<file path="src/rtl/sched_pkg.sv">
// Shared constants, the default-width task record and the queue-count width helper
// for the priority task scheduler.
package sched_pkg;

    localparam int DEF_NUM_CORES   = 4;
    localparam int DEF_PRIO_W      = 3;
    localparam int DEF_DUR_W       = 8;
    localparam int DEF_ID_W        = 4;
    localparam int DEF_QUEUE_DEPTH = 8;

    typedef struct packed {
        logic [DEF_PRIO_W-1:0] prio;
        logic [DEF_DUR_W-1:0]  dur;
        logic [DEF_ID_W-1:0]   id;
    } task_t;

    // Width able to hold every occupancy value 0..depth inclusive.
    function automatic int count_width(input int depth);
        return $clog2(depth + 1);
    endfunction

endpackage

</file>
<file path="src/rtl/sched_core_timer.sv">
// One execution core: loads a task, counts its duration down to zero and pulses
// done for one cycle on the edge where it finishes.
module sched_core_timer
    import sched_pkg::*;
#(
    parameter int DUR_W = DEF_DUR_W,
    parameter int ID_W  = DEF_ID_W
) (
    input  logic             clk,
    input  logic             reset,
    input  logic             load,
    input  logic [DUR_W-1:0] load_dur,
    input  logic [ID_W-1:0]  load_id,
    output logic             busy,
    output logic [DUR_W-1:0] remaining,
    output logic [ID_W-1:0]  task_id,
    output logic             done
);

    logic             busy_reg;
    logic [DUR_W-1:0] time_reg;
    logic [ID_W-1:0]  id_reg;
    logic             done_reg;

    always_ff @(posedge clk) begin
        if (reset) begin
            busy_reg <= 1'b0;
            time_reg <= '0;
            id_reg   <= '0;
            done_reg <= 1'b0;
        end else begin
            done_reg <= 1'b0;
            if (load) begin
                busy_reg <= 1'b1;
                // A zero duration still occupies the core for one cycle.
                time_reg <= (load_dur == '0) ? DUR_W'(1) : load_dur;
                id_reg   <= load_id;
            end else if (busy_reg) begin
                if (time_reg == DUR_W'(1)) begin
                    time_reg <= '0;
                    busy_reg <= 1'b0;
                    done_reg <= 1'b1;
                end else begin
                    time_reg <= time_reg - DUR_W'(1);
                end
            end
        end
    end

    assign busy      = busy_reg;
    assign remaining = time_reg;
    assign task_id   = id_reg;
    assign done      = done_reg;

endmodule

</file>
<file path="src/rtl/prio_task_scheduler.sv">
// Bounded age-ordered task queue with a highest-priority/oldest selector that
// dispatches at most one task per cycle to the lowest-numbered idle core.
module prio_task_scheduler
    import sched_pkg::*;
#(
    parameter int NUM_CORES   = DEF_NUM_CORES,
    parameter int PRIO_W      = DEF_PRIO_W,
    parameter int DUR_W       = DEF_DUR_W,
    parameter int ID_W        = DEF_ID_W,
    parameter int QUEUE_DEPTH = DEF_QUEUE_DEPTH
) (
    input  logic                              clk,
    input  logic                              reset,
    input  logic                              task_valid,
    output logic                              task_ready,
    input  logic [PRIO_W-1:0]                 task_priority,
    input  logic [DUR_W-1:0]                  task_duration,
    input  logic [ID_W-1:0]                   task_id,
    output logic [NUM_CORES-1:0]              core_busy,
    output logic [NUM_CORES*DUR_W-1:0]        core_task_time,
    output logic [NUM_CORES*ID_W-1:0]         core_task_id,
    output logic [NUM_CORES-1:0]              core_done,
    output logic [count_width(QUEUE_DEPTH)-1:0] queue_count
);

    localparam int CNT_W = count_width(QUEUE_DEPTH);

    typedef struct packed {
        logic [PRIO_W-1:0] prio;
        logic [DUR_W-1:0]  dur;
        logic [ID_W-1:0]   id;
    } slot_t;

    slot_t                slots_reg  [QUEUE_DEPTH];
    slot_t                slots_next [QUEUE_DEPTH];
    logic [CNT_W-1:0]     count_reg;
    logic [CNT_W-1:0]     count_next;
    logic [CNT_W-1:0]     tail_idx;

    logic                 has_cand;
    logic [CNT_W-1:0]     sel_idx;
    logic [PRIO_W-1:0]    sel_prio;
    slot_t                sel_slot;
    logic                 has_idle;
    logic [NUM_CORES-1:0] load_vec;
    logic                 accept;
    logic                 dispatch;

    // Ready looks only at the registered count, so a same-edge dispatch never frees a slot early.
    assign task_ready  = (count_reg < CNT_W'(QUEUE_DEPTH));
    assign accept      = task_valid && task_ready;
    assign queue_count = count_reg;

    // Strict '>' keeps the lowest (oldest) slot among equal priorities.
    always_comb begin
        has_cand = 1'b0;
        sel_idx  = '0;
        sel_prio = '0;
        sel_slot = '0;
        for (int i = 0; i < QUEUE_DEPTH; i++) begin
            if ((CNT_W'(i) < count_reg) && (!has_cand || (slots_reg[i].prio > sel_prio))) begin
                has_cand = 1'b1;
                sel_idx  = CNT_W'(i);
                sel_prio = slots_reg[i].prio;
                sel_slot = slots_reg[i];
            end
        end
    end

    // A core finishing on this edge still shows busy, so it is only picked on the next one.
    always_comb begin
        has_idle = 1'b0;
        load_vec = '0;
        for (int c = 0; c < NUM_CORES; c++) begin
            if (!core_busy[c] && !has_idle) begin
                has_idle    = 1'b1;
                load_vec[c] = has_cand;
            end
        end
    end

    assign dispatch = has_cand && has_idle;
    assign tail_idx = count_reg - CNT_W'(dispatch);

    always_comb begin
        slots_next = slots_reg;
        if (dispatch) begin
            for (int i = 0; i < QUEUE_DEPTH - 1; i++) begin
                if (CNT_W'(i) >= sel_idx) begin
                    slots_next[i] = slots_reg[i+1];
                end
            end
        end
        if (accept) begin
            for (int i = 0; i < QUEUE_DEPTH; i++) begin
                if (CNT_W'(i) == tail_idx) begin
                    slots_next[i].prio = task_priority;
                    slots_next[i].dur  = task_duration;
                    slots_next[i].id   = task_id;
                end
            end
        end
        count_next = count_reg + CNT_W'(accept) - CNT_W'(dispatch);
    end

    always_ff @(posedge clk) begin
        if (reset) begin
            count_reg <= '0;
            for (int i = 0; i < QUEUE_DEPTH; i++) begin
                slots_reg[i] <= '0;
            end
        end else begin
            count_reg <= count_next;
            slots_reg <= slots_next;
        end
    end

    genvar gi;
    generate
        for (gi = 0; gi < NUM_CORES; gi++) begin : g_core
            sched_core_timer #(
                .DUR_W (DUR_W),
                .ID_W  (ID_W)
            ) u_timer (
                .clk       (clk),
                .reset     (reset),
                .load      (load_vec[gi]),
                .load_dur  (sel_slot.dur),
                .load_id   (sel_slot.id),
                .busy      (core_busy[gi]),
                .remaining (core_task_time[gi*DUR_W +: DUR_W]),
                .task_id   (core_task_id[gi*ID_W +: ID_W]),
                .done      (core_done[gi])
            );
        end
    endgenerate

endmodule

</file>
<file path="config.mk">
export PLATFORM = ihp-sg13g2
export DESIGN_NAME = prio_task_scheduler
export DESIGN_NICKNAME = d
export VERILOG_FILES = /design/src/rtl/sched_pkg.sv /design/src/rtl/sched_core_timer.sv /design/src/rtl/prio_task_scheduler.sv
export SDC_FILE = /design/constraint.sdc
export NUM_CORES = 1
export LEC_CHECK = 0
export BUFFER_PORTS_ARGS = -buffer_cell sg13g2_buf_2
export CORE_ASPECT_RATIO = 0.75
export CORE_UTILIZATION = 61
export DETAILED_ROUTE_END_ITERATION = 6
export HOLD_SLACK_MARGIN = 0.05
export PLACE_DENSITY = 0.88
export SYNTH_ARGS = -nofsm -noshare
export SYNTH_HDL_FRONTEND = slang
export SYNTH_SLANG_ARGS = --single-unit
</file>
<file path="constraint.sdc">
create_clock -name clk -period 4.2 [get_ports clk]
set_input_delay 0.42 -clock clk [delete_from_list [all_inputs] [get_ports clk]]
set_output_delay 0.42 -clock clk [all_outputs]
set_load 0.02 [all_outputs]
</file>
==> results.md, run 1 <==
* Sw Share at 0.173
* Startpoint types: flip-flop
* DRC at 0
* DR vias/cell at 6.35
* Starting Density at 0.624
* Endpoint class of the critical path: flip-flop
* Cts bufs inserted at 49
* Post-detail-place hpwl at 35400 µm
* GRT Total Usage at 0.125
* Fillers at 1568
* Reg-to-reg slack, setup at 290 ps
* Metal4 wire length at 2530 µm
* Power, Total at 4340 µW
* Worst Tran Pin Value at 857 ps
* Diode count at 0
* WS Path Type: reg2reg
* Seq pwr share at 0.549
* Pin count of the biggest net entering global routing at 17
* DRT Pass-1 Iters at 5
* IO Count at 79
* Most used DFF post-synth: dfrbpq_1
* Routability cong. at 0.539
* Hold WS at 301 ps
* Post-Syn Area at 21300 µm²
* Crit path cell chain: buf_1 -> nor4_2 -> nor3_2 -> a22oi_1 -> and2_1 -> o21ai_1 -> nor4_1 -> a221oi_1 -> buf_2 -> nor3_1 -> mux2_1 -> nand4_1 -> nand3_1 -> and2_2 -> or4_1 -> or4_1 -> nor2_2 -> buf_2 -> mux2_1 -> a21o_1
* Antenna viol nets, final at 0
* Max_cap viols at 0
* Row count at 42
* Initial antenna violation count at 0
* Number of global-route vias before repair at 11180
* Clock network fraction of total power at 0.395
* Share of cells above drive strength 1 at 0.0801
* Worst skew pair latency at 370 ps
* Cells after Synth at 1482
* Count of input and output buffers at 78
* Placed Area at 22900 µm²
* Final-report setup violation count at 0
* Clk slew on worst S/H paths at 30 ps
* Critical Path End: slots_reg[110]
* Syn_area_per_cell at 14.4 µm²
* Cell Pwr Density at 177 nW/µm²
* Max IR drop VDD at 3.18 mV
* DRT Metal2 WL at 23800 µm
* Synthesis-stage register bit count at 180
* Leakage at 0.745 µW
* Synth warn at 1
* Final Non-Filler Cells at 1773
* Routed WL per cell at 26.4 µm
* First-pass GRT wire length at 74200 µm
* Max reg flops at 120
* TAP cells at 0
* Fmax at 256 MHz
* Setup Skew at 6.27 ps
* Post-synth cell types at 34
* Pins Over Slew Limit at 0
* R2R depth at 20
* Worst path required time at 4450 ps
* Post-synthesis sequential area ratio at 0.414
* Combinational power share at 0.056
* Area grow syn2layout at 15.4%
* Die Span Y at 197 µm
* Setup crit start: queue_count[1]
* Psw at 749 µW
* Vias at 11251
* Slew headroom at 0.658
* Status: finished with violations
* Core area at 34100 µm²
* Hold Path Class: in2reg
* Max-fanout violation count at 1
* Slowest cell on crit path: nor4_2
* DRT Wirelength at 46900 µm
* Hold Violations, Final at 0
* Clock Sink Count at 180
* CTS tree: done
* Largest stage delay, worst path at 410 ps
* Final instance area at 24600 µm²
* Root Buffer: buf_8
* CP arrival at 4160 ps
* DIE AREA at 49300 µm²
* Placed insts at 1704
* Final min period at 3910 ps
* Max Fanout on Critical Path at 8
* RR Endpoint: slots_reg[110]
* Initial DRC Count at 832
* Fin nets at 1781
* Failing checks: fanout limit
* Max H-tree Level at 5
* Int Power at 3590 µW
* Gr ovfl total at 0
* Final worst path period share at 0.930
* Clk buf depth at 3
* Die Width at 251 µm
* Metal3 WL post-DR at 20400 µm
* Worst reg2reg startpoint: queue_count[1]
worst min-delay path by stage:
| stage | start | endpoint | slack (ps) | cells past startpoint |
|---|---|---|---|---|
| floorplan | slots_reg[4] | slots_reg[4] | 280 | 2 |
| global placement | slots_reg[3] | slots_reg[3] | 300 | 2 |
| detailed placement | slots_reg[3] | slots_reg[3] | 300 | 2 |
| CTS | task_duration[3] | slots_reg[7] | 280 | 3 |
| global route | task_id[0] | slots_reg[15] | 280 | 3 |
| finish | task_duration[3] | slots_reg[7] | 300 | 3 |
power groups by stage:
| stage | Sequential, µW | Combinational [µW] | Clock (µW) |
|---|---|---|---|
| finish | 2380 | 241 | 1710 |
| global route | 2380 | 264 | 1790 |
| CTS | 2380 | 233 | 1710 |
| detailed placement | 2400 | 230 | 0 |
| global placement | 2400 | 221 | 0 |
| floorplan | 2400 | 164 | 0 |
synth_stat cells, types with 2 or more instances:
library cell | n | area, µm²
buf_4 | 8 | 116
and4_1 | 2 | 29.0
a22oi_1 | 13 | 141
buf_2 | 19 | 172
nand2_1 | 86 | 624
and2_1 | 54 | 490
buf_1 | 119 | 864
nand3b_1 | 8 | 102
nor4_1 | 9 | 98.0
or4_1 | 6 | 87.1
a21oi_2 | 2 | 29.0
or2_1 | 15 | 136
buf_8 | 3 | 70.8
nor3_2 | 2 | 32.7
mux2_1 | 117 | 2120
a221oi_1 | 29 | 421
o21ai_1 | 97 | 880
dfrbpq_1 | 180 | 8820
a21o_1 | 34 | 432
nor2b_1 | 17 | 154
nand2b_1 | 33 | 299
inv_1 | 53 | 288
xnor2_1 | 2 | 29.0
nand3_1 | 23 | 209
and3_1 | 20 | 254
nand4_1 | 10 | 109
a21oi_1 | 135 | 1220
nor2_1 | 255 | 1850
nor3_1 | 126 | 1140
metrics by stage:
| step | utilization | setup WS [ps] | TNS, ps |
|---|---|---|---|
| floorplan | - | 913 | 0 |
| global placement | 0.671 | 417 | 0 |
| detailed placement | 0.671 | 187 | 0 |
| CTS | 0.717 | 128 | 0 |
| global route | 0.719 | -1.32 | -1.32 |
| finish | 0.719 | 295 | 0 |
worst max-delay path: cells and delay by family (launching register included):
family,cells,cell delay [ps]
buffers and inverters,3,490
AOI/OAI and AO/OA,4,540
DFF,1,180
muxes,2,400
and+or+nand+nor,11,2150
cells in the final DEF (no fill, tap or decap), types with 2 or more instances in the layout:
cell      count
a21o_1       34
a21oi_1     135
a21oi_2       2
a221oi_1     29
a22oi_1      13
and2_1       53
and3_1       20
and4_1        2
buf_1       114
buf_16       16
buf_2        85
buf_8        34
dfrbpq_1    180
inv_1        65
mux2_1      117
nand2_1      86
nand2b_1     33
nand3_1      23
nand3b_1      8
nand4_1      10
nor2_1      255
nor2b_1      17
nor3_1      126
nor3_2        2
nor4_1        9
o21ai_1      97
or2_1        15
or4_1         6
tiehi       180
xnor2_1       2
area by class of cell:
| type | instances | area [µm²] | area share |
|---|---|---|---|
| multi-input combinational | 1099 | 11000 | 0.446 |
| sequential | 180 | 8820 | 0.359 |
| timing repair buffer | 200 | 1620 | 0.0660 |
| clock buffer | 49 | 1500 | 0.0612 |
| tie | 180 | 1310 | 0.0532 |
| inverter | 53 | 288 | 0.0117 |
| clock inverter | 12 | 65.3 | 0.00266 |
logic make-up (layout without fill, tap and decap cells):
kind of cell,count (synthesis),in the layout,synth area share
DFF,180,180,0.414
AOI/OAI and AO/OA,310,310,0.147
buffers and inverters,202,314,0.0710
muxes,117,117,0.0997
other,1,180,0.000341
and+or+nand+nor,669,669,0.266
xor gates and xnor gates,3,3,0.00205
routing by layer:
metal,vias up,share of wire,GRT usage
Metal4,8,0.054,0.00297
Metal1,5598,-,-
Metal5,-,0.0026,0
Metal3,473,0.43,0.197
Metal2,5172,0.51,0.309
timing repair:
item                       in CTS  in global routing
resized for setup               0                  5
hold buffers                    0                  0
setup buffers                   0                  8
setup endpoints to repair       0                 61
(Power assumes the default switching activity.)
==> run 2: changes to the inputs <==
CORE_ASPECT_RATIO = 1.1   (was 0.75)
==> run 2 against run 1 <==
Net effect: the flow still finishes with violations (fanout limit); sequential cell count is the same; critical path depth increased by 1; sequential share of layout area is essentially flat; global-route usage down 0.22 points; wire length fell by 2.7%; sequential power is essentially flat; register-to-register slack better by 50 ps; cell area down 0.13%; worst hold slack got worse by 46 ps; setup slack improved by 55 ps; via count up 1.4%; count of clock-buffer cells in the layout stayed put.
==> results.md, run 2 (synthesis gave the netlist of run 1 again) <==
* Setup crit start: queue_count[3]
* Slew headroom at 0.696 (+0.0375)
* Core area at 34200 µm² (+0.29%)
* Final Non-Filler Cells at 1771 (-0.11%)
* Share of cells above drive strength 1 at 0.0779 (-0.00217)
* Clk slew on worst S/H paths at 30 ps (about the same)
* Worst path required time at 4430 ps (-20 ps)
* Power, Total at 4320 µW (-0.27%)
* Max IR drop VDD at 3.09 mV (-2.8%)
* Die Span Y at 231 µm (+17%)
* IO Count at 79 (unchanged)
* Largest stage delay, worst path at 320 ps (-90 ps)
* RSZ-0062 raised after global routing: false
* Placed insts at 1702 (-0.12%)
* WS Path Type: reg2reg
* Die Width at 213 µm (-15%)
* CP arrival at 4080 ps (-80 ps)
* Commonest non-fill, non-tap cell in the layout: nor2_1
* Worst reg2reg startpoint: queue_count[3]
* Fmax at 260 MHz (+1.4%)
* Cts bufs inserted at 49 (unchanged)
* CP most frequent cell: buf_1
* Failing checks: fanout limit
* Final-report setup violation count at 0 (unchanged)
* Count of input and output buffers at 78 (unchanged)
* Clock Sink Count at 180 (unchanged)
* First-pass GRT wire length at 72700 µm (-2.0%)
* Setup TNS at 0 ps (unchanged)
* Worst Tran Pin Value at 763 ps (-94.1 ps)
* Max H-tree Level at 5 (unchanged)
* Vias at 11409 (+1.4%)
* Row count at 51 (+21%)
* Setup Skew at 6.77 ps (+0.506 ps)
* Final instance area at 24500 µm² (-0.13%)
* Sw Share at 0.170 (-0.00228)
* CTS hold repair buffers at 0 (unchanged)
* Final WS setup at 349 ps (+54.5 ps)
* Endpoint class of the critical path: flip-flop
* Psw at 737 µW (-1.6%)
* Fillers at 1587 (+1.2%)
* Int Power at 3590 µW (about the same)
* Max_cap viols at 0 (unchanged)
* Antenna viol nets, final at 0 (unchanged)
* Register area at 8820 µm² (unchanged)
* Commonest cells after routing, fill and taps aside: 255 x nor2_1, 180 x dfrbpq_1, 180 x tiehi, 135 x a21oi_1, 126 x nor3_1
* Diode count at 0 (unchanged)
* Worst skew pair latency at 380 ps (about the same)
* Hold Path Class: in2reg
* Hold Path Stages at 2 (-1)
* Crit path cell chain: or4_1 -> buf_1 -> a21oi_2 -> a21oi_1 -> mux2_1 -> and3_1 -> nor4_1 -> a221oi_1 -> buf_1 -> o21ai_1 -> and2_1 -> a21oi_1 -> nor4_1 -> and2_1 -> buf_1 -> mux2_1 -> nand2b_2 -> buf_1 -> mux2_1 -> nor2_1 -> nor3_1
* Clk buf depth at 3 (unchanged)
* CTS tree: done
* Final min period at 3850 ps (-54.5 ps)
* TAP cells at 0 (unchanged)
* Hold_sp: reset
* Startpoint types: flip-flop
* Starting Density at 0.622 (-0.00178)
* Slowest cell on crit path: or4_1
* DIE AREA at 49200 µm² (-0.25%)
* Fin nets at 1779 (-0.11%)
* Combinational power share at 0.055 (about the same)
* Leakage at 0.749 µW (+0.59%)
* Final worst path period share at 0.917 (-0.0130)
* Hold Violations, Final at 0 (unchanged)
* Routability cong. at 0.490 (-9.1%)
* Placed Area at 22900 µm² (about the same)
* Initial antenna violation count at 0 (unchanged)
* R2R depth at 21 (+5.0%)
* DRT Wirelength at 45600 µm (-2.7%)
* Pins Over Slew Limit at 0 (unchanged)
* Max reg flops at 120 (unchanged)
* DRT Pass-1 Iters at 5 (unchanged)
* GRT Total Usage at 0.122 (-0.00223)
* Place WS at 301 ps (+115 ps)
* Pin count of the biggest net entering global routing at 17 (unchanged)
* Routed WL per cell at 25.7 µm (-2.6%)
* Status: finished with violations
* Multi-input gate area in the final layout at 11000 µm² (about the same)
* Clock network fraction of total power at 0.395 (about the same)
* Gr ovfl total at 0 (unchanged)
* DRC at 0 (unchanged)
* Post-detail-place hpwl at 34500 µm (-2.7%)
* Max Fanout on Critical Path at 8 (unchanged)
* Number of global-route vias before repair at 10882 (-2.7%)
* DR vias/cell at 6.44 (+1.5%)
* Max-fanout violation count at 1 (unchanged)
* Cell Pwr Density at 176 nW/µm² (-0.14%)
* Root Buffer: buf_8
* Seq pwr share at 0.550 (about the same)
* Area grow syn2layout at 15.2%
* Initial DRC Count at 993 (+19%)
* Reg-to-reg slack, setup at 350 ps (+50 ps)
-- run 2: cell count changes in the layout (fill, tap and decap cells not counted) --
cell      previous run  this run
buf_1              114       116
and2_1              53        54
nand2b_2             0         1
buf_8               34        33
nand2b_1            33        32
and2_2               1         0
buf_2               85        82
-- run 2: metal layers --
layer / wire (µm) / global-route usage
Metal5: 51 / 0
Metal4: 3060 / 0.00466
Metal3: 17800 / 0.168
Metal2: 24700 / 0.334
-- run 2: worst paths after layout --
path                                                        to
worst min-delay path            g_core[3].u_timer.remaining[6]
worst min register to register                    slots_reg[2]
worst max register to register                   slots_reg[20]
worst max-delay path                             slots_reg[20]
-- run 2: worst max-delay path: cells and delay by family (launching register included) --
kind / cells / cell delay (ps)
simple gates: 9 / 1550
buf+inv: 4 / 720
mux: 3 / 640
compound gates: 5 / 580
flops: 1 / 210
-- run 2: what timing repair did --
| item | 4_1_cts | 5_1_grt |
|---|---|---|
| setup buffers | 0 | 8 |
| gates resized for setup | 0 | 1 |
| setup endpoints to repair | 0 | 31 |
-- run 2: stage by stage --
stage / hold WS (ps) / util
after floorplan: 283 / -
after global placement: 305 / 0.669
after detailed placement: 308 / 0.669
after CTS: 237 / 0.715
after global routing: 229 / 0.716
final: 255 / 0.716
-- run 2: power groups by stage --
stage                     registers [µW]  logic, µW  clock network (µW)
after global routing                2380        262                1790
after CTS                           2380        232                1710
after floorplan                     2400        164                   0
after global placement              2400        222                   0
after detailed placement            2400        230                   0
final                               2380        238                1710
-- run 2: area by class of cell --
type,instances,area share
multi-input combinational,1099,0.447
sequential,180,0.359
timing repair buffer,198,0.0646
clock buffer,49,0.0613
tie,180,0.0533
inverter,53,0.0118
clock inverter,12,0.00266
==> run 3: changes to the inputs <==
BUFFER_PORTS_ARGS = -buffer_cell sg13g2_buf_1   (was -buffer_cell sg13g2_buf_2)
==> run 3 against run 2 <==
Net effect: the run still ends with fanout limit unresolved; worst hold slack better by 53 ps; final cell count up 0.23%; cell area down 0.44%; clock power about the same; power down 0.14%; global-route usage down 0.29 points; critical path type unchanged.
==> results.md, run 3 (synthesis gave the netlist of run 1 again) <==
* Worst path required time at 4450 ps (+20 ps)
* Die Span Y at 231 µm (unchanged)
* Worst skew pair latency at 380 ps (about the same)
* Crit path max-delay family: simple AND/OR/NAND/NOR gates
* Commonest cells after routing, fill and taps aside: 255 x nor2_1, 195 x buf_1, 180 x dfrbpq_1, 180 x tiehi, 135 x a21oi_1
* CTS tree: done
* Place WS at 226 ps (-75.6 ps)
* Metal4 usage at 0.00738 (+0.00273)
* R2R depth at 21 (unchanged)
* Gr ovfl total at 0 (unchanged)
* Final-report setup violation count at 0 (unchanged)
* Power, Total at 4320 µW (-0.14%)
* Row count at 51 (unchanged)
* Final WS setup at 279 ps (-69.8 ps)
* GR peak layer: Metal2
* Startpoint types: flip-flop
* Metal2 Use GR at 0.318 (-0.0162)
* Max H-tree Level at 5 (unchanged)
* DR vias/cell at 6.35 (-1.4%)
* IO Count at 79 (unchanged)
* Antenna viol nets, final at 0 (unchanged)
* CTS hold repair buffers at 0 (unchanged)
* Clk buf depth at 3 (unchanged)
* Vias at 11279 (-1.1%)
* Final min period at 3920 ps (+69.8 ps)
* Routed WL per cell at 25.2 µm (-2.2%)
* Clk slew on worst S/H paths at 30 ps (about the same)
* Max Fanout on Critical Path at 8 (unchanged)
* CP Buf/Inv Count at 4 (unchanged)
* Worst path depth at 21 (unchanged)
* Root Buffer: buf_8
* Diode count at 0 (unchanged)
* Setup Skew at 9.87 ps (+3.10 ps)
* RR Endpoint: g_core[1].u_timer.remaining[0]
* Max reg flops at 120 (unchanged)
* Area grow syn2layout at 14.7%
* Routability cong. at 0.480 (-2.1%)
* GRT Total Usage at 0.119 (-0.00288)
* Hold WS at 308 ps (+52.7 ps)
* Final worst path period share at 0.933 (+0.0166)
* Commonest non-fill, non-tap cell in the layout: nor2_1
* Slew headroom at 0.683 (-0.0124)
* CP arrival at 4170 ps (+90 ps)
* Post-detail-place hpwl at 33300 µm (-3.3%)
* Worst Tran Pin Value at 794 ps (+31.2 ps)
* Clock Sink Count at 180 (unchanged)
* DRT Pass-1 Iters at 5 (unchanged)
* Reg-to-reg slack, setup at 280 ps (-70 ps)
* Fin nets at 1783 (+0.22%)
* Max-fanout violation count at 1 (unchanged)
* Fmax at 255 MHz (-1.8%)
* WS Path Type: reg2reg
* Number of global-route vias before repair at 10885 (+0.028%)
* Status: finished with violations
* Cell Pwr Density at 177 nW/µm² (+0.29%)
* Endpoint class of the critical path: flip-flop
* DIE AREA at 49200 µm² (unchanged)
* Cts bufs inserted at 49 (unchanged)
* Max_cap viols at 0 (unchanged)
* Initial DRC Count at 959 (-3.4%)
* Crit path cell chain: or4_1 -> buf_2 -> o21ai_1 -> a21oi_1 -> mux2_1 -> and3_1 -> o21ai_1 -> nand3_1 -> nor3_1 -> mux2_1 -> nand4_1 -> nand3_1 -> and2_1 -> buf_1 -> buf_1 -> mux2_1 -> or4_1 -> o21ai_1 -> buf_1 -> a221oi_1 -> nor2_1
* Slowest cell on crit path: or4_1
* Core area at 34200 µm² (unchanged)
* Leakage at 0.752 µW (+0.38%)
* Largest stage delay, worst path at 350 ps (+30 ps)
* Pins Over Slew Limit at 0 (unchanged)
* First-pass GRT wire length at 71000 µm (-2.4%)
* DRT Wirelength at 44700 µm (-2.0%)
* Share of cells above drive strength 1 at 0.0355 (-0.0424)
* Hold Path Class: reg2reg
* DRC at 0 (unchanged)
* Critical Path End: g_core[1].u_timer.remaining[0]
* Initial antenna violation count at 0 (unchanged)
* Hold Violations, Final at 0 (unchanged)
* Metal3 usage at 0.168 (+0.000421)
* Die Width at 213 µm (unchanged)
* Setup crit start: queue_count[1]
* TAP cells at 0 (unchanged)
* Starting Density at 0.622 (unchanged)
* Failing checks: fanout limit
* Count of input and output buffers at 78 (unchanged)
* Pin count of the biggest net entering global routing at 17 (unchanged)
* Max IR drop VDD at 3.08 mV (-0.39%)
* Worst reg2reg startpoint: queue_count[1]
==> run 3: worst min-delay path, stage by stage (launching register included) <==
cell,delay [ps]
dfrbpq_1,190
nand2_1,40
a21oi_1,50
==> run 3: per-stage QoR <==
stage / utilization / instances / cell area (µm²) / TNS (ps)
after floorplan: - / 1661 / 22600 / 0
after global routing: 0.713 / 1775 / 24400 / -2.22
after CTS: 0.711 / 1764 / 24300 / 0
after detailed placement: 0.665 / 1703 / 22800 / 0
after global placement: 0.665 / 1703 / 22800 / 0
final: 0.713 / 1775 / 24400 / 0
==> run 3: layer usage <==
| metal | wire, µm | part of all wire | up-vias |
|---|---|---|---|
| Metal2 | 23800 | 0.53 | 5100 |
| Metal3 | 17800 | 0.40 | 561 |
| Metal4 | 3060 | 0.068 | 17 |
| Metal5 | 90 | 0.0020 | - |
| Metal1 | - | - | 5601 |
==> run 3: worst min-delay path by stage <==
stage,start,endpoint,depth (start not counted)
after floorplan,slots_reg[4],slots_reg[4],2
after global placement,slots_reg[2],slots_reg[2],2
after detailed placement,slots_reg[2],slots_reg[2],2
after CTS,slots_reg[2],slots_reg[2],2
after global routing,slots_reg[2],slots_reg[2],2
final,slots_reg[2],slots_reg[2],2
==> run 3: what timing repair did <==
item / in CTS / in global routing
resized for setup: 0 / 1
setup buffers: 0 / 11
endpoints found under the setup margin: 0 / 46
==> run 3: layout make-up <==
class	count	area, µm²
multi-input combinational	1099	11000
fill	1576	9810
sequential	180	8820
clock buffer	49	1500
timing repair buffer	202	1480
tie	180	1310
inverter	53	288
clock inverter	12	65.3
==> run 3: where the power goes <==
part           switching, µW  internal (µW)
clock                    566           1140
combinational            151           82.4
sequential              17.6           2360
